This design was run with modified .lib files in place of the original ASAP7 PDK's. Gate delays, capacitances and power were changed (see the excerpt below), so these are not the results of the original ASAP7. The PDK's .lef, .gds and wire RC files are unchanged.

**src/rtl/matmul_pkg.sv**
```systemverilog
// Shared constants and helpers for the matrix-multiply sequencing controller.
// State codes are plain 3-bit constants so legacy blocks can match on them directly.
package matmul_pkg;

  localparam int DEF_DATA_WIDTH = 8;
  localparam int DEF_M          = 8;
  localparam int DEF_N          = 8;

  localparam logic [2:0] ST_IDLE   = 3'd0;
  localparam logic [2:0] ST_LOAD_A = 3'd1;
  localparam logic [2:0] ST_LOAD_B = 3'd2;
  localparam logic [2:0] ST_MAC    = 3'd3;
  localparam logic [2:0] ST_DRAIN  = 3'd4;
  localparam logic [2:0] ST_WRITE  = 3'd5;
  localparam logic [2:0] ST_READ_C = 3'd6;
  localparam logic [2:0] ST_FLUSH  = 3'd7;

  function automatic int clog2(input int value);
    int r;
    r = 0;
    for (int p = 0; p < 31; p++) begin
      if ((32'sd1 << p) < value) begin
        r = p + 1;
      end else begin
        r = r;
      end
    end
    return r;
  endfunction

  // Counter width able to hold the given limit value itself.
  function automatic int cnt_w(input int limit);
    return clog2(limit) + 1;
  endfunction

endpackage

```
**src/rtl/matmul_ctrl_if.sv**
```systemverilog
// Control bus between the matmul sequencer and its datapath / load source.
// master = sequencer side, slave = datapath and stimulus side.
interface matmul_ctrl_if #(
  parameter int ADDR_W = 16
);
  logic              start;
  logic              in_valid;
  logic              in_ready;
  logic              m1EN, m1rEN, m1wEN;
  logic              m2EN, m2rEN, m2wEN;
  logic              m3EN, m3rEN, m3wEN;
  logic [ADDR_W-1:0] addr1, addr2, addr3;
  logic              mult_ld;
  logic              mult_rst;
  logic [1:0]        shift_cnt;
  logic              out_valid;
  logic              busy;
  logic              done;

  modport master (
    input  start, in_valid,
    output in_ready, m1EN, m1rEN, m1wEN, m2EN, m2rEN, m2wEN, m3EN, m3rEN, m3wEN,
           addr1, addr2, addr3, mult_ld, mult_rst, shift_cnt, out_valid, busy, done
  );

  modport slave (
    output start, in_valid,
    input  in_ready, m1EN, m1rEN, m1wEN, m2EN, m2rEN, m2wEN, m3EN, m3rEN, m3wEN,
           addr1, addr2, addr3, mult_ld, mult_rst, shift_cnt, out_valid, busy, done
  );
endinterface

```
**src/rtl/matmul_ctrl_idx_counter.sv**
```systemverilog
// Wrap counter: clears on clr_i, steps on inc_i, and returns to zero after max_i.
// wrap_o flags the stepping cycle that leaves max_i.
module idx_counter #(
  parameter int W = 4
) (
  input  logic         clk,
  input  logic         rst,
  input  logic         clr_i,
  input  logic         inc_i,
  input  logic [W-1:0] max_i,
  output logic [W-1:0] cnt_o,
  output logic         wrap_o
);
  logic [W-1:0] cnt_q, cnt_d;

  // Next count and wrap detection
  always_comb begin
    wrap_o = inc_i && (cnt_q == max_i);
    if (clr_i) begin
      cnt_d = '0;
    end else if (wrap_o) begin
      cnt_d = '0;
    end else if (inc_i) begin
      cnt_d = cnt_q + W'(1);
    end else begin
      cnt_d = cnt_q;
    end
  end

  // Count register
  always_ff @(posedge clk or posedge rst) begin
    if (rst) begin
      cnt_q <= '0;
    end else begin
      cnt_q <= cnt_d;
    end
  end

  assign cnt_o = cnt_q;
endmodule

```
**src/rtl/matmul_ctrl.sv**
```systemverilog
// Sequencer for C = A x B: streams A then B into memory, runs the MAC schedule,
// writes each C element, then streams C back out of the result memory.
module matmul_ctrl
  import matmul_pkg::*;
#(
  parameter int DATA_WIDTH = DEF_DATA_WIDTH,
  parameter int M          = DEF_M,
  parameter int N          = DEF_N,
  parameter int ADDR_W     = M + N
) (
  input logic           clk,
  input logic           rst,
  matmul_ctrl_if.master bus
);
  localparam int IJ_W    = cnt_w(M);
  localparam int K_W     = cnt_w(N);
  localparam int LIN_MAX = (M * N > M * M) ? M * N : M * M;
  localparam int LIN_W   = cnt_w(LIN_MAX);
  // The element width only matters to a shifting datapath; this schedule never shifts.
  localparam logic [1:0] SHIFT_NONE = (DATA_WIDTH > 0) ? 2'b00 : 2'b00;

  logic [2:0]       state_q, state_d;
  logic             mac_rd_q, rd_c_q, done_q;
  logic [LIN_W-1:0] lin_cnt, lin_max;
  logic [K_W-1:0]   k_cnt;
  logic [IJ_W-1:0]  i_cnt, j_cnt;
  logic             lin_wrap, k_wrap, j_wrap, i_wrap;
  logic             load_s, xfer_s, cnt_clr_s;
  logic             lin_inc_s, k_inc_s, j_inc_s, i_inc_s;

  assign load_s    = (state_q == ST_LOAD_A) || (state_q == ST_LOAD_B);
  assign xfer_s    = load_s && bus.in_valid;
  assign cnt_clr_s = (state_q == ST_IDLE);
  assign lin_inc_s = xfer_s || (state_q == ST_READ_C);
  assign k_inc_s   = (state_q == ST_MAC);
  assign j_inc_s   = (state_q == ST_WRITE);
  assign i_inc_s   = (state_q == ST_WRITE) && j_wrap;
  assign lin_max   = (state_q == ST_READ_C) ? LIN_W'(M * M - 1) : LIN_W'(M * N - 1);

  idx_counter #(.W(LIN_W)) u_lin (.clk(clk), .rst(rst), .clr_i(cnt_clr_s), .inc_i(lin_inc_s),
                                  .max_i(lin_max), .cnt_o(lin_cnt), .wrap_o(lin_wrap));
  idx_counter #(.W(K_W)) u_k (.clk(clk), .rst(rst), .clr_i(cnt_clr_s), .inc_i(k_inc_s),
                              .max_i(K_W'(N - 1)), .cnt_o(k_cnt), .wrap_o(k_wrap));
  idx_counter #(.W(IJ_W)) u_j (.clk(clk), .rst(rst), .clr_i(cnt_clr_s), .inc_i(j_inc_s),
                               .max_i(IJ_W'(M - 1)), .cnt_o(j_cnt), .wrap_o(j_wrap));
  idx_counter #(.W(IJ_W)) u_i (.clk(clk), .rst(rst), .clr_i(cnt_clr_s), .inc_i(i_inc_s),
                               .max_i(IJ_W'(M - 1)), .cnt_o(i_cnt), .wrap_o(i_wrap));

  // Next state and per-state memory strobes
  always_comb begin
    state_d      = state_q;
    bus.in_ready = 1'b0;
    bus.m1EN     = 1'b0;
    bus.m1rEN    = 1'b0;
    bus.m1wEN    = 1'b0;
    bus.m2EN     = 1'b0;
    bus.m2rEN    = 1'b0;
    bus.m2wEN    = 1'b0;
    bus.m3EN     = 1'b0;
    bus.m3rEN    = 1'b0;
    bus.m3wEN    = 1'b0;
    bus.addr1    = '0;
    bus.addr2    = '0;
    bus.addr3    = '0;
    bus.mult_rst = 1'b0;
    case (state_q)
      ST_IDLE: begin
        if (bus.start) state_d = ST_LOAD_A;
        else           state_d = ST_IDLE;
      end
      ST_LOAD_A: begin
        bus.in_ready = 1'b1;
        bus.m1EN     = xfer_s;
        bus.m1wEN    = xfer_s;
        bus.addr1    = ADDR_W'(lin_cnt);
        if (lin_wrap) state_d = ST_LOAD_B;
        else          state_d = ST_LOAD_A;
      end
      ST_LOAD_B: begin
        bus.in_ready = 1'b1;
        bus.m2EN     = xfer_s;
        bus.m2wEN    = xfer_s;
        bus.addr2    = ADDR_W'(lin_cnt);
        if (lin_wrap) state_d = ST_MAC;
        else          state_d = ST_LOAD_B;
      end
      ST_MAC: begin
        bus.m1EN     = 1'b1;
        bus.m1rEN    = 1'b1;
        bus.m2EN     = 1'b1;
        bus.m2rEN    = 1'b1;
        bus.addr1    = ADDR_W'(i_cnt) * ADDR_W'(N) + ADDR_W'(k_cnt);
        bus.addr2    = ADDR_W'(k_cnt) * ADDR_W'(M) + ADDR_W'(j_cnt);
        bus.mult_rst = (k_cnt == '0);
        if (k_wrap) state_d = ST_DRAIN;
        else        state_d = ST_MAC;
      end
      ST_DRAIN: state_d = ST_WRITE;
      ST_WRITE: begin
        bus.m3EN  = 1'b1;
        bus.m3wEN = 1'b1;
        bus.addr3 = ADDR_W'(i_cnt) * ADDR_W'(M) + ADDR_W'(j_cnt);
        if (i_wrap) state_d = ST_READ_C;
        else        state_d = ST_MAC;
      end
      ST_READ_C: begin
        bus.m3EN  = 1'b1;
        bus.m3rEN = 1'b1;
        bus.addr3 = ADDR_W'(lin_cnt);
        if (lin_wrap) state_d = ST_FLUSH;
        else          state_d = ST_READ_C;
      end
      ST_FLUSH: state_d = ST_IDLE;
      default:  state_d = ST_IDLE;
    endcase
  end

  // State plus the one-cycle-delayed read strobes that qualify datapath results
  always_ff @(posedge clk or posedge rst) begin
    if (rst) begin
      state_q  <= ST_IDLE;
      mac_rd_q <= 1'b0;
      rd_c_q   <= 1'b0;
      done_q   <= 1'b0;
    end else begin
      state_q  <= state_d;
      mac_rd_q <= (state_q == ST_MAC);
      rd_c_q   <= (state_q == ST_READ_C);
      done_q   <= (state_q == ST_READ_C) && lin_wrap;
    end
  end

  assign bus.mult_ld   = mac_rd_q;
  assign bus.out_valid = rd_c_q;
  assign bus.done      = done_q;
  assign bus.busy      = (state_q != ST_IDLE);
  assign bus.shift_cnt = SHIFT_NONE;
endmodule

```
**src/flat_wrapper.sv**
```systemverilog
// flat-port wrapper written by rule: the top's interface ports become plain ports
module matmul_ctrl_flat import matmul_pkg::*;
#(
  parameter int DATA_WIDTH = DEF_DATA_WIDTH,
  parameter int M          = DEF_M,
  parameter int N          = DEF_N,
  parameter int ADDR_W     = M + N
)
  (clk, rst, bus_start, bus_in_valid, bus_in_ready, bus_m1EN, bus_m1rEN, bus_m1wEN, bus_m2EN, bus_m2rEN, bus_m2wEN, bus_m3EN, bus_m3rEN, bus_m3wEN, bus_addr1, bus_addr2, bus_addr3, bus_mult_ld, bus_mult_rst, bus_shift_cnt, bus_out_valid, bus_busy, bus_done);
  matmul_ctrl_if #(.ADDR_W(ADDR_W)) bus_i ();
  input logic clk;
  input logic rst;
  input wire logic [$bits(bus_i.start)-1:0] bus_start;
  input wire logic [$bits(bus_i.in_valid)-1:0] bus_in_valid;
  output wire logic [$bits(bus_i.in_ready)-1:0] bus_in_ready;
  output wire logic [$bits(bus_i.m1EN)-1:0] bus_m1EN;
  output wire logic [$bits(bus_i.m1rEN)-1:0] bus_m1rEN;
  output wire logic [$bits(bus_i.m1wEN)-1:0] bus_m1wEN;
  output wire logic [$bits(bus_i.m2EN)-1:0] bus_m2EN;
  output wire logic [$bits(bus_i.m2rEN)-1:0] bus_m2rEN;
  output wire logic [$bits(bus_i.m2wEN)-1:0] bus_m2wEN;
  output wire logic [$bits(bus_i.m3EN)-1:0] bus_m3EN;
  output wire logic [$bits(bus_i.m3rEN)-1:0] bus_m3rEN;
  output wire logic [$bits(bus_i.m3wEN)-1:0] bus_m3wEN;
  output wire logic [$bits(bus_i.addr1)-1:0] bus_addr1;
  output wire logic [$bits(bus_i.addr2)-1:0] bus_addr2;
  output wire logic [$bits(bus_i.addr3)-1:0] bus_addr3;
  output wire logic [$bits(bus_i.mult_ld)-1:0] bus_mult_ld;
  output wire logic [$bits(bus_i.mult_rst)-1:0] bus_mult_rst;
  output wire logic [$bits(bus_i.shift_cnt)-1:0] bus_shift_cnt;
  output wire logic [$bits(bus_i.out_valid)-1:0] bus_out_valid;
  output wire logic [$bits(bus_i.busy)-1:0] bus_busy;
  output wire logic [$bits(bus_i.done)-1:0] bus_done;
  assign bus_i.start = bus_start;
  assign bus_i.in_valid = bus_in_valid;
  assign bus_in_ready = bus_i.in_ready;
  assign bus_m1EN = bus_i.m1EN;
  assign bus_m1rEN = bus_i.m1rEN;
  assign bus_m1wEN = bus_i.m1wEN;
  assign bus_m2EN = bus_i.m2EN;
  assign bus_m2rEN = bus_i.m2rEN;
  assign bus_m2wEN = bus_i.m2wEN;
  assign bus_m3EN = bus_i.m3EN;
  assign bus_m3rEN = bus_i.m3rEN;
  assign bus_m3wEN = bus_i.m3wEN;
  assign bus_addr1 = bus_i.addr1;
  assign bus_addr2 = bus_i.addr2;
  assign bus_addr3 = bus_i.addr3;
  assign bus_mult_ld = bus_i.mult_ld;
  assign bus_mult_rst = bus_i.mult_rst;
  assign bus_shift_cnt = bus_i.shift_cnt;
  assign bus_out_valid = bus_i.out_valid;
  assign bus_busy = bus_i.busy;
  assign bus_done = bus_i.done;
  matmul_ctrl #(.DATA_WIDTH(DATA_WIDTH), .M(M), .N(N), .ADDR_W(ADDR_W)) u_core (.clk(clk), .rst(rst), .bus(bus_i));
endmodule
```
**config.mk**
```make
export PLATFORM = asap7
export DESIGN_NAME = matmul_ctrl_flat
export DESIGN_NICKNAME = d
export VERILOG_FILES = /design/src/rtl/matmul_pkg.sv /design/src/rtl/matmul_ctrl_if.sv /design/src/rtl/matmul_ctrl_idx_counter.sv /design/src/rtl/matmul_ctrl.sv /design/src/flat_wrapper.sv
export SDC_FILE = /design/constraint.sdc
export NUM_CORES = 1
export LEC_CHECK = 0
export BUFFER_PORTS_ARGS = -buffer_cell BUFx2_ASAP7_75t_R
export CORE_MARGIN = 0.75
export CORE_UTILIZATION = 53
export CORNER = TC
export DETAILED_ROUTE_END_ITERATION = 12
export PLACE_DENSITY = 0.83
export SETUP_SLACK_MARGIN = 20.0
export SLEW_MARGIN = 20
export SYNTH_ARGS = -nofsm -noshare
export SYNTH_HDL_FRONTEND = slang
export SYNTH_SLANG_ARGS = --single-unit
export TC_NLDM_LIB_FILES = /design/modified/asap7sc7p5t_AO_RVT_TT_nldm_211120.lib /design/modified/asap7sc7p5t_INVBUF_RVT_TT_nldm_220122.lib /design/modified/asap7sc7p5t_OA_RVT_TT_nldm_211120.lib /design/modified/asap7sc7p5t_SIMPLE_RVT_TT_nldm_211120.lib /design/modified/asap7sc7p5t_SEQ_RVT_TT_nldm_220123.lib
export TNS_END_PERCENT = 1
```
**constraint.sdc**
```tcl
# times in ps, capacitances in fF
create_clock -name clk -period 230 [get_ports clk]
set_clock_uncertainty 10 [all_clocks]
set_input_delay 23 -clock clk [delete_from_list [all_inputs] [get_ports clk]]
set_output_delay 23 -clock clk [all_outputs]
set_load 5 [all_outputs]
```
**asap7_excerpts/config.mk**
```make
# Some lines of asap7/config.mk
# The design's config.mk overrides what is set with ?=.
export DONT_USE_CELLS          = *x1p*_ASAP7* *xp*_ASAP7*
export DONT_USE_CELLS          += SDF* ICG*
export IO_PLACER_H             ?= M4
export IO_PLACER_V             ?= M5
export MIN_ROUTING_LAYER       ?= M2
export MIN_CLK_ROUTING_LAYER   ?= M4
export MAX_ROUTING_LAYER       ?= M7
```
**asap7_excerpts/tech.lef**
```lef
# Some lines of asap7/lef/asap7_tech_1x_201209.lef
LAYER M1
  TYPE ROUTING ;
  DIRECTION VERTICAL ;
  PITCH 0.036 ;
  WIDTH 0.018 ;
END M1
LAYER M2
  TYPE ROUTING ;
  DIRECTION HORIZONTAL ;
  WIDTH 0.018 ;
  PITCH 0.045 0.036 ;
END M2
LAYER M3
  TYPE ROUTING ;
  DIRECTION VERTICAL ;
  PITCH 0.036 ;
  WIDTH 0.018 ;
END M3
LAYER M4
  TYPE ROUTING ;
  DIRECTION HORIZONTAL ;
  PITCH 0.048 ;
  WIDTH 0.024 ;
END M4
LAYER M5
  TYPE ROUTING ;
  DIRECTION VERTICAL ;
  PITCH 0.048 ;
  WIDTH 0.024 ;
END M5
LAYER M6
  TYPE ROUTING ;
  DIRECTION HORIZONTAL ;
  PITCH 0.064 ;
  WIDTH 0.032 ;
END M6
LAYER M7
  TYPE ROUTING ;
  DIRECTION VERTICAL ;
  PITCH 0.064 ;
  WIDTH 0.032 ;
  TYPE ROUTING ;
  DIRECTION VERTICAL ;
END M7
# Some lines of asap7/lef/asap7sc7p5t_28_R_1x_220121a.lef
SITE asap7sc7p5t
  CLASS CORE ;
  SIZE 0.054 BY 0.270 ;
END asap7sc7p5t
```
**asap7_excerpts/setRC.tcl**
```tcl
# Some lines of asap7/setRC.tcl
# Resistance in kohm and capacitance in fF, per um of wire. Final timing uses extracted values instead.
set_layer_rc -layer M2 -resistance 4.62311E-02 -capacitance 1.84542E-01
set_layer_rc -layer M3 -resistance 3.63251E-02 -capacitance 1.53955E-01
set_layer_rc -layer M4 -resistance 2.03083E-02 -capacitance 1.89434E-01
set_layer_rc -layer M5 -resistance 1.93005E-02 -capacitance 1.71593E-01
set_layer_rc -layer M6 -resistance 1.18619E-02 -capacitance 1.76146E-01
set_layer_rc -layer M7 -resistance 1.25311E-02 -capacitance 1.47030E-01
set_wire_rc -signal -resistance 3.23151E-02 -capacitance 1.73323E-01
set_wire_rc -clock -resistance 5.13971E-02 -capacitance 1.44549E-01
```
**asap7_excerpts/modified/cells.lib**
```liberty
/* Modified .lib (not the original ASAP7 values) */
/* An excerpt, not the whole library; the values are the modified ones that the flow read. Cells:
   for some kinds of gate, the type with the most total area after synthesis of run 1. It also
   covers part of the worst setup path after synthesis of run 1. Delay tables are given for some
   arcs of that path, cut to the rows and columns near its slews and loads. Where several tables fit
   an arc's edges, the slowest sets its delay; tables that set no delay on this path are left out.
   Further tables are examples, with their first few index points only. Units and nominal
   conditions, the same in each file, are given once. Other cells, attributes and tables are
   omitted. */
/* /design/modified/asap7sc7p5t_AO_RVT_TT_nldm_211120.lib (modified) */
library (asap7sc7p5t_AO_RVT_TT_nldm_211120) {
  delay_model : table_lookup;
  capacitive_load_unit (1,ff);
  leakage_power_unit : "1pW";
  time_unit : "1ps";
  voltage_unit : "1V";
  nom_voltage : 0.7;
  lu_table_template (delay_template_7x7_x1) {
    variable_1 : input_net_transition;
    variable_2 : total_output_net_capacitance;
  }
  cell (AO32x1_ASAP7_75t_R) {
    area : 0.11664;
    leakage_power () {
      value : 64.2319;
    }
    pin (Y) {
      direction : output;
      function : "(A1 * A2 * A3) + (B1 * B2)";
      timing () {
        related_pin : "A1";
        timing_sense : positive_unate;
        timing_type : combinational;
        when : "(A2 * A3 * B1 * !B2)";
        cell_rise (delay_template_7x7_x1) {
          index_1 ("40, 80, 160");
          index_2 ("0.72, 1.44, 2.88");
          values ( \
            "18.4729, 20.6904, 24.4892", \
            "22.4456, 24.6756, 28.5395", \
            "27.763, 30.1044, 33.9967" \
          );
        }
      }
    }
    pin (A1) {
      direction : input;
      capacitance : 0.386847;
    }
    pin (A2) {
      direction : input;
      capacitance : 0.320991;
    }
    pin (A3) {
      direction : input;
      capacitance : 0.358302;
    }
    pin (B1) {
      direction : input;
      capacitance : 0.341149;
    }
    pin (B2) {
      direction : input;
      capacitance : 0.308872;
    }
  }
}
/* /design/modified/asap7sc7p5t_INVBUF_RVT_TT_nldm_220122.lib (modified) */
library (asap7sc7p5t_INVBUF_RVT_TT_nldm_211120) {
  lu_table_template (delay_template_7x7_x1) {
    variable_1 : input_net_transition;
    variable_2 : total_output_net_capacitance;
  }
  power_lut_template (power_template_7x7_x1) {
    variable_1 : input_transition_time;
    variable_2 : total_output_net_capacitance;
  }
  cell (BUFx2_ASAP7_75t_R) {
    area : 0.0729;
    leakage_power () {
      value : 99.591;
    }
    pin (Y) {
      direction : output;
      function : "A";
      timing () {
        related_pin : "A";
        timing_sense : positive_unate;
        timing_type : combinational;
        cell_rise (delay_template_7x7_x1) {
          index_1 ("5, 10");
          index_2 ("2.88, 5.76");
          values ( \
            "18.2403, 23.6219", \
            "19.7787, 25.259" \
          );
        }
      }
      internal_power () {
        related_pin : "A";
        rise_power (power_template_7x7_x1) {
          index_1 ("5, 10");
          index_2 ("1.44, 2.88, 5.76");
          values ( \
            "0.180745, 0.189388, 0.197193", \
            "0.176954, 0.18488, 0.193719" \
          );
        }
      }
    }
    pin (A) {
      direction : input;
      capacitance : 0.523593;
    }
  }
  cell (INVx1_ASAP7_75t_R) {
    area : 0.04374;
    leakage_power () {
      value : 32.23;
    }
    pin (Y) {
      direction : output;
      function : "!A";
      timing () {
        related_pin : "A";
        timing_sense : negative_unate;
        timing_type : combinational;
        cell_rise (delay_template_7x7_x1) {
          index_1 ("10, 20, 40");
          index_2 ("5.76, 11.52, 23.04");
          values ( \
            "19.2545, 34.4658, 64.8386", \
            "21.7465, 36.878, 67.339", \
            "26.7745, 41.8837, 72.2247" \
          );
        }
      }
    }
    pin (A) {
      direction : input;
      capacitance : 0.632327;
    }
  }
}
/* /design/modified/asap7sc7p5t_OA_RVT_TT_nldm_211120.lib (modified) */
library (asap7sc7p5t_OA_RVT_TT_nldm_211120) {
  lu_table_template (delay_template_7x7_x1) {
    variable_1 : input_net_transition;
    variable_2 : total_output_net_capacitance;
  }
  cell (OAI22x1_ASAP7_75t_R) {
    area : 0.1458;
    leakage_power () {
      value : 126.68;
    }
    pin (Y) {
      direction : output;
      function : "(!A1 * !A2) + (!B1 * !B2)";
      timing () {
        related_pin : "A1";
        timing_sense : negative_unate;
        timing_type : combinational;
        cell_rise (delay_template_7x7_x1) {
          index_1 ("5, 10");
          index_2 ("0.72, 1.44");
          values ( \
            "9.70465, 12.4828", \
            "10.8754, 13.6619" \
          );
        }
      }
    }
    pin (A1) {
      direction : input;
      capacitance : 1.01676;
    }
    pin (A2) {
      direction : input;
      capacitance : 1.14779;
    }
    pin (B1) {
      direction : input;
      capacitance : 0.929811;
    }
    pin (B2) {
      direction : input;
      capacitance : 1.0657;
    }
  }
}
/* /design/modified/asap7sc7p5t_SIMPLE_RVT_TT_nldm_211120.lib (modified) */
library (asap7sc7p5t_SIMPLE_RVT_TT_nldm_211120) {
  lu_table_template (delay_template_7x7_x1) {
    variable_1 : input_net_transition;
    variable_2 : total_output_net_capacitance;
  }
  power_lut_template (power_template_7x7_x1) {
    variable_1 : input_transition_time;
    variable_2 : total_output_net_capacitance;
  }
  cell (AND2x2_ASAP7_75t_R) {
    area : 0.08748;
    leakage_power () {
      value : 73.3951;
    }
    pin (Y) {
      direction : output;
      function : "(A * B)";
      timing () {
        related_pin : "A";
        timing_sense : positive_unate;
        timing_type : combinational;
        cell_rise (delay_template_7x7_x1) {
          index_1 ("5, 10");
          index_2 ("1.44, 2.88");
          values ( \
            "10.7919, 12.7819", \
            "11.4646, 13.4486" \
          );
        }
      }
    }
    pin (A) {
      direction : input;
      capacitance : 0.492993;
    }
    pin (B) {
      direction : input;
      capacitance : 0.536848;
    }
  }
  cell (NAND2x1_ASAP7_75t_R) {
    area : 0.08748;
    leakage_power () {
      value : 72.9884;
    }
    pin (Y) {
      direction : output;
      function : "(!A) + (!B)";
      timing () {
        related_pin : "A";
        timing_sense : negative_unate;
        timing_type : combinational;
        cell_rise (delay_template_7x7_x1) {
          index_1 ("5, 10");
          index_2 ("0.72, 1.44, 2.88");
          values ( \
            "10.3771, 13.3413, 19.1228", \
            "12.0925, 15.154, 20.9162" \
          );
        }
      }
    }
    pin (A) {
      direction : input;
      capacitance : 0.831754;
    }
    pin (B) {
      direction : input;
      capacitance : 0.831878;
    }
  }
  cell (NOR2x1_ASAP7_75t_R) {
    area : 0.08748;
    leakage_power () {
      value : 49.2377;
    }
    pin (Y) {
      direction : output;
      function : "(!A * !B)";
      timing () {
        related_pin : "A";
        timing_sense : negative_unate;
        timing_type : combinational;
        cell_rise (delay_template_7x7_x1) {
          index_1 ("5, 10, 20");
          index_2 ("0.72, 1.44, 2.88");
          values ( \
            "7.12204, 9.27502, 13.5164", \
            "8.27587, 10.4459, 14.7093", \
            "10.1078, 12.5224, 16.8088" \
          );
        }
      }
    }
    pin (A) {
      direction : input;
      capacitance : 1.13154;
    }
    pin (B) {
      direction : input;
      capacitance : 1.14941;
    }
  }
  cell (OR3x1_ASAP7_75t_R) {
    area : 0.08748;
    leakage_power () {
      value : 66.187;
    }
    pin (Y) {
      direction : output;
      function : "(A) + (B) + (C)";
      timing () {
        related_pin : "C";
        timing_sense : positive_unate;
        timing_type : combinational;
        cell_fall (delay_template_7x7_x1) {
          index_1 ("20, 40");
          index_2 ("0.72, 1.44, 2.88");
          values ( \
            "19.0091, 21.2001, 24.8147", \
            "21.2587, 23.4713, 27.111" \
          );
        }
      }
    }
    pin (A) {
      direction : input;
      capacitance : 0.490952;
    }
    pin (B) {
      direction : input;
      capacitance : 0.459041;
    }
    pin (C) {
      direction : input;
      capacitance : 0.459279;
    }
  }
  cell (TIEHIx1_ASAP7_75t_R) {
    area : 0.04374;
    leakage_power () {
      value : 0.73654;
    }
    pin (H) {
      direction : output;
      function : "1";
    }
  }
  cell (XNOR2x2_ASAP7_75t_R) {
    area : 0.16038;
    leakage_power () {
      value : 99.3455;
    }
    pin (Y) {
      direction : output;
      function : "(A * B) + (!A * !B)";
      timing () {
        related_pin : "A";
        timing_sense : positive_unate;
        timing_type : combinational;
        when : "B";
        cell_rise (delay_template_7x7_x1) {
          index_1 ("5, 10");
          index_2 ("1.44, 2.88");
          values ( \
            "15.8643, 18.5416", \
            "16.7008, 19.3777" \
          );
        }
      }
      internal_power () {
        related_pin : "B";
        when : "!A";
        rise_power (power_template_7x7_x1) {
          index_1 ("5, 10, 20");
          index_2 ("1.44, 2.88");
          values ( \
            "0.440722, 0.447776", \
            "0.437159, 0.44392", \
            "0.431912, 0.438673" \
          );
        }
      }
    }
    pin (A) {
      direction : input;
      capacitance : 1.06019;
    }
    pin (B) {
      direction : input;
      capacitance : 1.02498;
    }
  }
}
/* /design/modified/asap7sc7p5t_SEQ_RVT_TT_nldm_220123.lib (modified) */
library (asap7sc7p5t_SEQ_RVT_TT_nldm_220123) {
  lu_table_template (delay_template_7x7) {
    variable_1 : input_net_transition;
    variable_2 : total_output_net_capacitance;
  }
  power_lut_template (passive_power_template_7x1) {
    variable_1 : input_transition_time;
  }
  cell (DFFASRHQNx1_ASAP7_75t_R) {
    area : 0.37908;
    leakage_power () {
      value : 173.133;
    }
    pin (QN) {
      direction : output;
      function : "IQN";
      timing () {
        related_pin : "CLK";
        timing_sense : non_unate;
        timing_type : rising_edge;
        cell_fall (delay_template_7x7) {
          index_1 ("5, 10, 20");
          index_2 ("1.44, 2.88");
          values ( \
            "47.0877, 54.445", \
            "48.4849, 55.8458", \
            "51.2057, 58.568" \
          );
        }
      }
    }
    pin (CLK) {
      direction : input;
      capacitance : 0.499931;
      internal_power () {
        when : "(!D * !RESETN * !SETN * !QN)";
        rise_power (passive_power_template_7x1) {
          index_1 ("5, 10, 20");
          values ( \
            "0.317747, 0.314289, 0.308481" \
          );
        }
      }
    }
    pin (D) {
      direction : input;
      capacitance : 0.606613;
    }
    pin (RESETN) {
      direction : input;
      capacitance : 0.798973;
    }
    pin (SETN) {
      direction : input;
      capacitance : 1.16581;
    }
    ff (IQN,IQNN) {
      clear : "!SETN";
      clocked_on : "CLK";
      next_state : "!D";
      preset : "!RESETN";
    }
  }
}
```
Results with the modified .lib:
Yosys cells after proc, flatten, opt, wreduce, memory -nomap -nowiden
Cells that the tools add are included.

Register bits: 25. Input port bits: 4. Output and inout bits: 65. Logic and storage cells: 76.

Add/sub/neg operators: 7. Equality and inequality tests: 11. Muxes and demuxes: 32. Reductions and logical operators: 18.

Operators with widths (number): $pmux 16 s2 (3); $mux 4 (9); $add 7x4->8 (3); $pmux 3 s8 (1); $mux 7 (3); $reduce_bool 3->1 (5); $add 4x1->4 const B (3); $eq 3x3->1 const B (4); $eq 4x3->1 const B (3); $mux 1 (11); $add 7x1->7 const B (1); $eq 7x6->1 const B (1); $logic_and 1x1->1 (7); $eq 3x2->1 const B (2); $mux 3 (2); $logic_not 4->1 (1); $pmux 1 s2 (2); $reduce_or 2->1 (2); $eq 3x1->1 const B (1); $logic_not 3->1 (1); $logic_or 1x1->1 (2); $mux 2 (1).

Longest topological paths before layout
Gate-level depths: netlist of run 1.

Depth after elaboration: 7. Mapped depth: 7. Gate-level depth less buffers: 6.

Hierarchy
Synthesis of run 1 repeated with hierarchy kept, for this count alone.

Cells, all modules: 329. Area, all modules: 38.681 µm².

Modules (own cells, without submodules): matmul_ctrl (instances 1, cells an instance 157, area each 17.306 µm², seq. area each 2.274 µm²); idx_counter (u_core.u_i ...) (instances 3, cells an instance 40, area each 4.797 µm², seq. area each 1.516 µm²); idx_counter (u_core.u_lin) (instances 1, cells an instance 52, area each 6.984 µm², seq. area each 2.654 µm²).

Least setup slack after synthesis of run 1
Ideal clock, no wire load.

Path kind: reg2out. Start point: register u_core.state_q[2]. End point: output bus_addr3[4]. Data arrival time: 190.3 ps. Required time: 197.0 ps. Setup slack: 6.7 ps. Cell stages (with the launch flop): 7. Path buffers: 3. Cells stage by stage: DFFASRHQNx1 -> BUFx2 -> OR3x1 -> BUFx2 -> INVx1 -> AO32x1 -> BUFx2.

Cells in the longest elaborated chain, start to end: 2. Elaborated cells between the ends (all ways): 3. Those cells by class: eq/ne: 2; mux: 1.

Ends and longest elaborated chain: start, declared (RTL line matmul_ctrl.sv:22) `logic [2:0] state_q, state_d;`; start signal, assigned (RTL line matmul_ctrl.sv:126) `state_q <= state_d;`; $eq 3x3->1 (RTL line matmul_ctrl.sv:66) `case (state_q)`; $pmux 16 s2 * (RTL line matmul_ctrl.sv:66); end, declared (RTL line flat_wrapper.sv:27) `output wire logic [$bits(bus_i.addr3)-1:0] bus_addr3;`.

Every way passes the cells marked *; elsewhere a longest branch is shown, timed or not.

Worst setup path in the final report of run 1
Start point: register u_core.state_q[0]. End point: output bus_addr3[7].

The elaborated chain is that of the path after synthesis.

The excerpt's cells in the synthesized netlist of run 1
Cells by type: DFFASRHQNx1 (number 25, area 9.477 µm²); BUFx2 (number 58, area 4.228 µm²); XNOR2x2 (number 12, area 1.925 µm²); OAI22x1 (number 10, area 1.458 µm²); INVx1 (number 30, area 1.312 µm²); AO32x1 (number 10, area 1.166 µm²); AND2x2 (number 13, area 1.137 µm²); OR3x1 (number 11, area 0.962 µm²); NAND2x1 (number 7, area 0.612 µm²); NOR2x1 (number 4, area 0.350 µm²); TIEHIx1 (number 1, area 0.044 µm²); types not in the excerpt (21) (number 67, area 7.100 µm²); all cells (number 248, area 29.772 µm²).

Cell delays on the worst setup path before layout of run 1
Ideal clock, no wire load.

Path kind: reg2out. Clock arrival at the launching flip-flop: 0.0 ps.

Arcs: DFFASRHQNx1 (pins CLK to QN, edges rise to fall, input slew 0.0 ps, load 1.70 fF, cell delay 47.0 ps); BUFx2 (pins A to Y, edges fall to fall, input slew 24.0 ps, load 6.08 fF, cell delay 30.2 ps); OR3x1 (pins C to Y, edges fall to fall, input slew 22.1 ps, load 0.52 fF, cell delay 18.7 ps); BUFx2 (pins A to Y, edges fall to fall, input slew 6.8 ps, load 6.90 fF, cell delay 26.1 ps); INVx1 (pins A to Y, edges fall to rise, input slew 24.3 ps, load 7.31 fF, cell delay 26.9 ps); AO32x1 (pins A1 to Y, edges rise to rise, input slew 44.8 ps, load 0.52 fF, cell delay 18.3 ps); BUFx2 (pins A to Y, edges rise to rise, input slew 7.7 ps, load 5.00 fF, cell delay 23.1 ps).

Data arrival time: 190.3 ps. Required time: 197.0 ps. Setup slack: 6.7 ps.

Results with the modified .lib:
==> flow_summary.yaml, run 1 <==
run_status:
  outcome: "finished with violations"
  violations: "negative hold slack, negative setup slack"
run:
  maxCapViolCount: 0
clock_tree:
  numCtsBuffers: 3
  clockBufferDepth: 2
  htreeDepth: 1
  cts_tree: "built"
  cts-root-buf: "BUFx2"
  clock_sinks: 25
  clk_latency_ps: 47
  ctsHoldBuffers: 0
  cts.clk_slew.worst_paths_ps: 45
detailed_routing:
  dr.pass1.iters: 4
  ant_nets: 0
  wl_m2_um: 213
  vias: 2342
  dr_wl_m4_um: 85
  routed_wl_um: 637
  viasPerCell: 6.542
  wl_m3_um: 314
  drc: 0
  drt_iter0_markers: 31
  wl_per_cell_um: 1.779
place:
  gp_congestion: 0.5665
  dp_slack_ps: 18.67
  placed_cell_area_sq_um: 32.99
  port_buffers: 42
  dp.cells: 344
  hpwl_um: 487.6
sta:
  holdWs_ps: -1.171
  rsz0062_at_grt: "true"
  setup_ws_ps: -14.54
  worst_pin_slew_ps: 159.1
  relSlewSlack_pct: 50.28
  finalMaxSlewViolations: 0
  timing.fmax_mhz: 4089
  fin_crit_ps: 244.5
  fin_crit_sh_pct: 106.3
  final_hold_viol_count: 1
  setup_viol: 20
setup_path:
  reg2regPathDepth: 7
  rrSetupSlack_ps: 8
  arrival_ps: 212
  worstSetupEndpointType: "output port"
  reg2reg_from: "u_core.state_q[2]$_DFF_PP0_"
  startpoint_type: "flop"
  crit_chain: "BUFx3 > OR3x2 > OR4x1 > INVx1 > BUFx6f"
  cp_num_buf_inv: 3
  critPathTopFamily: "flip-flops"
  slowest_stage: "DFFASRHQNx1"
  cp.required_ps: 197
  crit_fanout: 8
  critPathKind: "flop to output port"
  rr_endpoint: "u_core.u_lin.cnt_o[5]$_DFFE_PP0P_"
  cp_slowest_stage_delay_ps: 62
synthesis:
  yosysSeqAreaShare_pct: 31.83
  synth.avg_cell_area_sq_um: 0.1200
  yosysTopAreaCell: "DFFASRHQNx1"
  synth_seq_cells: 25
  netlist_top_cells_area: "DFFASRHQNx1, BUFx2, XNOR2x2"
  yosys_warnings: 1
  yosysTopAreaCellShare_pct: 31.83
  synthCells: 248
  synthTopCellsByCount: "BUFx2, INVx1, DFFASRHQNx1"
  synth.distinct_cells: 32
  async_reset_ff_share_pct: 100.0
  syn_area_sq_um: 29.77
  synthFlopType: "DFFASRHQNx1"
  synth.most_common_cell: "BUFx2"
finish:
  multi_input_area_sq_um: 14.22
  ff_latch_area_sq_um: 9.477
  area_growth_pct: 21.99
  antenna_cells: 0
  n_fill_cell: 294
  final_area_sq_um: 36.32
  final_nets: 309
  drive_above_1_share_pct: 41.12
  instances_no_fill: 358
power_and_ir_drop:
  pwr-share-comb_pct: 45.8
  vdd_drop_max_mv: 2.439
  power_frac_clock_pct: 17.6
  power_per_cell_area_mw_per_mm2: 9086
  pwr-share-seq_pct: 36.5
  total_power_mw: 0.3300
  switchingPower_mw: 0.1376
  p_int_mw: 0.1923
  switching_share_pct: 41.71
  leakage_nw: 24.37
min_path:
  hold_class: "primary input to asynchronous set/reset pin"
floorplan:
  initial_core_util_pct: 54.80
  die_w_um: 8.994
  ios: 69
  rows: 27
  die_h_um: 8.994
  dieArea_sq_um: 80.89
  core_region_area_sq_um: 54.33
grt:
  grt.total_usage_pct: 9.850
  grt_max_degree: 26
  gr-total-overflow: 0
  grt_pass1_vias: 2075
  grt_pass1_wl_um: 986
==> cells by family (layout without fill, tap and decap cells) <==
group | Yosys count | count (layout) | share of synthesized area (%)
buffers and inverters | 93 | 100 | 20.57
XOR/XNOR | 13 | 13 | 7.003
other | 2 | 51 | 0.2938
AO/OA/AOI/OAI | 53 | 53 | 20.91
AND/OR/NAND/NOR | 62 | 62 | 19.39
flip-flops | 25 | 25 | 31.83
==> cells in the final DEF, fill, tap and decap left out, types with 4 or more instances in the layout <==
| master | synthesis | routed |
|---|---|---|
| AND2x2 | 13 | 13 |
| AND3x1 | 8 | 7 |
| AO21x1 | 12 | 12 |
| AO32x1 | 10 | 10 |
| BUFx2 | 58 | 12 |
| BUFx3 | 1 | 32 |
| BUFx6f | 2 | 22 |
| DFFASRHQNx1 | 25 | 25 |
| INVx1 | 30 | 25 |
| INVx2 | 0 | 4 |
| NAND2x1 | 7 | 6 |
| NOR2x1 | 4 | 4 |
| OA211x2 | 5 | 5 |
| OA21x2 | 6 | 6 |
| OAI21x1 | 4 | 4 |
| OAI22x1 | 10 | 10 |
| OR2x2 | 5 | 5 |
| OR3x1 | 11 | 7 |
| OR3x2 | 0 | 4 |
| OR4x1 | 7 | 7 |
| TIEHIx1 | 1 | 25 |
| TIELOx1 | 1 | 26 |
| XNOR2x2 | 12 | 12 |
==> worst max-delay path by stage <==
stage	cells past startpoint	end	startpoint
2_1_floorplan	7	u_core.u_lin.cnt_o[3]$_DFFE_PP0P_	u_core.state_q[0]$_DFF_PP0_
3_3_place_gp	4	bus_mult_rst	u_core.state_q[1]$_DFF_PP0_
3_5_place_dp	4	bus_mult_rst	u_core.state_q[1]$_DFF_PP0_
4_1_cts	5	bus_addr3[7]	u_core.state_q[0]$_DFF_PP0_
5_1_grt	5	bus_addr3[7]	u_core.state_q[0]$_DFF_PP0_
6_report	5	bus_addr3[7]	u_core.state_q[0]$_DFF_PP0_
==> registers in the layout (all words and copies together) (netlist names) <==
signal,flops
u_core.u_lin.cnt_o,7
u_core.u_i.cnt_o,4
u_core.u_j.cnt_o,4
u_core.u_k.cnt_o,4
u_core.state_q,3
u_core.bus.done,1
u_core.bus.mult_ld,1
u_core.bus.out_valid,1
==> worst register-to-register path: cells and delay by family (launching register included) <==
family	cells	stage delay [ps]
AND/OR/NAND/NOR	1	10
AO/OA/AOI/OAI	2	70
buffers and inverters	3	42
flip-flops	1	60
XOR/XNOR	1	20
==> power by group through the flow <==
stage                     logic [mW]  registers, mW  clock network [mW]
after floorplan                0.128          0.125                   0
after global placement         0.141          0.125                   0
after detailed placement       0.141          0.125                   0
after CTS                      0.150          0.121              0.0580
after global routing           0.157          0.122              0.0616
final                          0.151          0.121              0.0582
==> final cells by class <==
type,count,share of cell area [%]
Timing Repair Buffer,65,19.39
Multi-Input combinational cell,128,39.14
Inverter,31,4.135
Clock inverter,1,0.1606
Clock buffer,3,0.6022
Tap cell,54,4.336
Sequential cell,25,26.09
Tie cell,51,6.142
==> stage by stage <==
step / utilization, % / TNS [ps]
after global placement: 60.74 / 0
after CTS: 66.43 / -75.26
final: 66.85 / -109.6
after floorplan: - / 0
after global routing: 66.85 / -239.3
after detailed placement: 60.74 / 0
==> repair_timing <==
action,CTS,global route
setup buffers,10,0
pin swaps,25,12
resized for setup,69,7
endpoints found under the hold margin,0,0
endpoints found under the setup margin,38,44
==> metal layers <==
| metal | part of all wire, % | GRT usage (%) |
|---|---|---|
| M2 | 33 | 21.85 |
| M3 | 49 | 20.42 |
| M4 | 13 | 3.045 |
| M5 | 3.6 | 2.533 |
| M6 | 0 | 0 |
| M7 | 0 | 0 |
No activity file was read; power rests on OpenSTA's default activity.
==> run 2, diff against run 1 <==
- CORE_UTILIZATION: 53 -> 60
- PLACE_DENSITY: 0.83 -> 0.89
- SYNTH_HIERARCHICAL: unset -> 1
- SYNTH_MINIMUM_KEEP_SIZE: unset -> 0
- clock period: 230 -> 285 ps (I/O delays scaled with it)
Results with the modified .lib:
==> flow_summary.yaml, run 2 <==
run_status:
  outcome: "finished clean"
setup_path:
  rr_endpoint: "u_core/state_q[0]$_DFF_PP0_"
  startpoint_type: "flop"
  critPathLaunch: "u_core/state_q[1]$_DFF_PP0_"
  worstSetupEndpointType: "flop"
  arrival_ps: 287
  cp-endpoint: "u_core/state_q[0]$_DFF_PP0_"
  crit_fanout: 4
  cp.required_ps: 308
  critPathKind: "flop to flop"
  reg2reg_from: "u_core/state_q[1]$_DFF_PP0_"
  rrSetupSlack_ps: 21
  reg2regPathDepth: 11
clock_tree:
  numCtsBuffers: 3
  htreeDepth: 1
  cts.clk_slew.worst_paths_ps: 41
  clockBufferDepth: 2
  cts_tree: "built"
  cts-root-buf: "BUFx2"
  clk_latency_ps: 46
  clock_sinks: 25
synthesis:
  synth_compound_area_share_pct: 20.88
  yosysSeqAreaShare_pct: 24.50
  syn_area_sq_um: 38.68
  synth.most_common_cell: "INVx1"
  synth-xor-area-share_pct: 8.783
  yosysTopAreaCellShare_pct: 24.50
  yosysTopAreaCell: "DFFASRHQNx1"
  synth.avg_cell_area_sq_um: 0.1176
  yosys_warnings: 37
  synthCells: 329
  synth_seq_cells: 25
  async_reset_ff_share_pct: 100.0
  synthFlopType: "DFFASRHQNx1"
  synth.distinct_cells: 38
  netlist_top_cells_area: "DFFASRHQNx1, BUFx2, AO22x1"
  synthTopCellsByCount: "INVx1, BUFx2, DFFASRHQNx1"
  synthAdderAreaFrac_pct: 0
  synthSimpleGateAreaFrac_pct: 23.26
  synth_comb_area_leader: "simple AND/OR/NAND/NOR gates"
detailed_routing:
  drt_iter0_markers: 85
  ant_nets: 0
  dr.pass1.iters: 4
  drc: 0
  routed_wl_um: 765
  wl_per_cell_um: 1.678
  vias: 2941
  viasPerCell: 6.450
floorplan:
  die_w_um: 9.529
  rows: 29
  ios: 69
  core_region_area_sq_um: 62.58
  dieArea_sq_um: 90.80
  initial_core_util_pct: 61.81
  die_h_um: 9.529
power_and_ir_drop:
  vdd_drop_max_mv: 6.037
  leakage_nw: 19.23
  power_per_cell_area_mw_per_mm2: 24610
  total_power_mw: 1.036
finish:
  mostFrequentLayoutCell: "TIEHIx1"
  final_area_sq_um: 42.11
  instances_no_fill: 456
  antenna_cells: 0
  area_growth_pct: 8.857
  largest_reg_flops: 7
  final_nets: 403
  drive_above_1_share_pct: 34.42
  mostFrequentLayoutCells: "TIEHIx1, BUFx2, INVx1"
sta:
  fin_crit_sh_pct: 92.67
  final_hold_viol_count: 0
  fin_crit_ps: 264.1
  timing.fmax_mhz: 3786
  worst_pin_slew_ps: 61.16
  setup_ws_ps: 20.88
  relSlewSlack_pct: 80.89
  rsz0062_at_grt: "true"
  tns_ps: 0
  setup_viol: 0
  finalMaxSlewViolations: 0
place:
  dp.cells: 445
  placed_cell_area_sq_um: 41.23
  port_buffers: 42
  gp_congestion: 0.6307
  hpwl_um: 607.4
  dp_slack_ps: 30.07
min_path:
  hold_class: "primary input to flop"
grt:
  grt_max_degree: 22
  grt.total_usage_pct: 10.53
  grt_pass1_wl_um: 1216
  gr-total-overflow: 0
  grt_pass1_vias: 2639
run:
  maxCapViolCount: 0
==> run 2: cell count changes after synthesis, sizes merged, moves of 6 or more <==
cell,change
NAND2,+8
OR3,+10
OR2,+7
AO21,-6
XOR2,+12
AO22,+12
INV,+18
AOI21,+7
OAI22,-10
==> run 2: power breakdown <==
group	switching (mW)	leakage, nW	internal [mW]
combinational	0.412	16.5	0.341
sequential	0.0506	2.52	0.184
clock	0.0337	0.199	0.0150
==> run 2: layout make-up <==
cell class	instances	area, sq um
Clock buffer	4	0.2916
Fill cell	365	20.47
Inverter	49	2.304
Multi-Input combinational cell	182	20.53
Sequential cell	25	9.477
Tap cell	58	1.691
Tie cell	82	3.587
Timing Repair Buffer	56	4.228
==> run 2: kinds of logic (layout without fill, tap and decap cells) <==
logic type / after synthesis / count (layout)
XOR/XNOR: 21 / 21
flip-flops: 25 / 25
other: 6 / 82
AO/OA/AOI/OAI: 68 / 68
buffers and inverters: 116 / 109
AND/OR/NAND/NOR: 93 / 93
==> run 2: metrics by stage <==
| stage | util [%] | hold WS [ps] |
|---|---|---|
| global placement | 65.89 | 33.35 |
| global route | 67.29 | 2.857 |
| CTS | 67.12 | 4.783 |
| detailed placement | 65.89 | 33.41 |
| floorplan | - | 7.781 |
| finish | 67.29 | 6.202 |
==> run 2: worst min path at each step <==
stage	slack (ps)	cells past startpoint	from	end
floorplan	8	1	rst	u_core/u_i/cnt_o[0]$_DFFE_PP0P_
global placement	33	2	rst	u_core/u_i/cnt_o[1]$_DFFE_PP0P_
detailed placement	33	2	rst	u_core/u_i/cnt_o[1]$_DFFE_PP0P_
CTS	5	3	bus_start	u_core/state_q[0]$_DFF_PP0_
global route	3	3	bus_start	u_core/state_q[0]$_DFF_PP0_
finish	6	3	bus_start	u_core/state_q[0]$_DFF_PP0_
==> run 2: repair_timing <==
action                                 in CTS  in global routing
setup endpoints to repair                   9                  6
hold buffers                                4                  0
resized for setup                           1                  1
endpoints found under the hold margin      26                  0
setup buffers                               2                  1
==> run 2: critical path, stage by stage (launching register included) <==
cell	delay (ps)
DFFASRHQNx1	63
BUFx3	22
INVx2	5
OA211x2	23
AO21x1	16
INVx1	6
OR5x1	26
OR2x4	20
INVx1	9
OA21x2	20
AO221x1	10
OA21x2	19
==> run 2: per-layer routing <==
| metal | global-route usage [%] | routed length, um | vias to the layer above |
|---|---|---|---|
| M1 | - | - | 1112 |
| M2 | 23.63 | 241 | 1546 |
| M3 | 21.98 | 386 | 246 |
| M4 | 2.390 | 107 | 37 |
| M5 | 2.933 | 30 | 0 |
| M6 | 0 | 0 | 0 |
| M7 | 0 | 0 | - |
==> run 3, diff against run 2 <==
- CAP_MARGIN: unset -> 20
- MAX_ROUTING_LAYER: unset -> M5
Results with the modified .lib:
==> flow_summary.yaml, run 3 (same netlist as run 2, synthesis figures left out) <==
detailed_routing:
  dr.pass1.iters: 4
  drc: 0
  ant_nets: 0
  wl_per_cell_um: 1.697
  vias: 2931
  drt_iter0_markers: 70
  routed_wl_um: 772
  viasPerCell: 6.442
sta:
  timing.fmax_mhz: 3827
  worst_pin_slew_ps: 60.76
  final_hold_viol_count: 0
  tns_ps: 0
  setup_viol: 0
  setup_ws_ps: 23.69
  fin_crit_ps: 261.3
  holdWs_ps: 5.985
  relSlewSlack_pct: 81.01
  fin_crit_sh_pct: 91.69
  finalMaxSlewViolations: 0
  rsz0062_at_grt: "true"
setup_path:
  cp_num_buf_inv: 2
  cp.required_ps: 247
  critPathTopFamily: "flip-flops"
  critPathKind: "flop to output port"
  slowest_stage: "DFFASRHQNx1"
  crit_fanout: 16
  startpoint_type: "flop"
  crit_chain: "BUFx3 > NOR2x2 > AND2x4 > AND4x2 > BUFx2"
  cp_slowest_stage_delay_ps: 64
  worstSetupEndpointType: "output port"
  arrival_ps: 223
power_and_ir_drop:
  total_power_mw: 1.035
  vdd_drop_max_mv: 6.396
  leakage_nw: 19.15
  power_per_cell_area_mw_per_mm2: 24640
place:
  placed_cell_area_sq_um: 41.23
  dp_slack_ps: 31.18
  dp.cells: 445
  gp_congestion: 0.6993
  port_buffers: 42
  hpwl_um: 610.2
clock_tree:
  cts_tree: "built"
  numCtsBuffers: 3
  clk_latency_ps: 45
  clock_sinks: 25
  cts.clk_slew.worst_paths_ps: 40
  clockBufferDepth: 2
  htreeDepth: 1
  cts-root-buf: "BUFx2"
floorplan:
  die_h_um: 9.529
  initial_core_util_pct: 61.81
  core_region_area_sq_um: 62.58
  ios: 69
  rows: 29
  dieArea_sq_um: 90.80
  die_w_um: 9.529
finish:
  final_area_sq_um: 42.02
  antenna_cells: 0
  mostFrequentLayoutCells: "TIEHIx1, BUFx2, INVx1"
  area_growth_pct: 8.631
  instances_no_fill: 455
  fin_util_pct: 67.15
  final_nets: 402
  mostFrequentLayoutCell: "TIEHIx1"
  drive_above_1_share_pct: 34.26
  largest_reg_flops: 7
min_path:
  hold_class: "primary input to flop"
grt:
  grt.total_usage_pct: 13.84
  use_m2_pct: 23.15
  grt_pass1_wl_um: 1227
  gr-total-overflow: 0
  grtUsagem3_pct: 22.16
  grt_pass1_vias: 2683
  busiest_layer: "M2"
  use_m4_pct: 3.033
  grt_max_degree: 22
run:
  maxCapViolCount: 0
run_status:
  outcome: "finished clean"
==> run 3: area by class of cell <==
class	count	area, sq um
Fill cell	365	20.56
Multi-Input combinational cell	182	20.53
Sequential cell	25	9.477
Timing Repair Buffer	55	4.141
Tie cell	82	3.587
Inverter	49	2.304
Tap cell	58	1.691
Clock buffer	4	0.2916
==> run 3: path summary, 6_finish.rpt <==
check | slack, ps | to | depth (start not counted) | startpoint
worst max-delay path | 24 | bus_addr2[7] | 5 | u_core/state_q[1]$_DFF_PP0_
worst min-delay path | 6 | u_core/state_q[0]$_DFF_PP0_ | 3 | bus_start
worst max register to register | 24 | u_core/state_q[0]$_DFF_PP0_ | 13 | u_core/state_q[2]$_DFF_PP0_
worst min register to register | 46 | u_core/u_i/cnt_o[3]$_DFFE_PP0P_ | 2 | u_core/u_i/cnt_o[3]$_DFFE_PP0P_
max in group asynchronous | 213 | u_core/state_q[2]$_DFF_PP0_ | 5 | rst
min in group asynchronous | 10 | u_core/u_lin/cnt_o[5]$_DFFE_PP0P_ | 4 | rst
==> run 3: worst register-to-register path, stage delays in order, from the launching register on <==
cell	delay (ps)
DFFASRHQNx1	56
INVx1	16
AND3x1	16
OA21x2	20
AND4x1	19
AND2x4	12
AND2x4	11
OA21x2	20
AND4x1	19
AND2x4	12
NOR2x1	6
AO21x1	13
AO221x1	15
OA21x2	15
==> run 3: where the power goes <==
part	leakage (nW)	internal, mW	switching (mW)	total, mW
logic	16.4	0.338	0.413	0.751
clock network	0.199	0.0150	0.0330	0.0480
registers	2.52	0.184	0.0518	0.236
==> run 3: per-layer routing <==
layer / part of all wire [%] / wire, um
M5: 3.9 / 30
M7: 0 / 0
M4: 13 / 97
M6: 0 / 0
M2: 33 / 257
M3: 50 / 387
==> run 3: repair_timing <==
item                                   in CTS  in global routing
resized for setup                           1                  1
hold buffers                                4                  0
endpoints found under the hold margin      26                  0
setup buffers                               2                  0
setup endpoints to repair                   9                  6
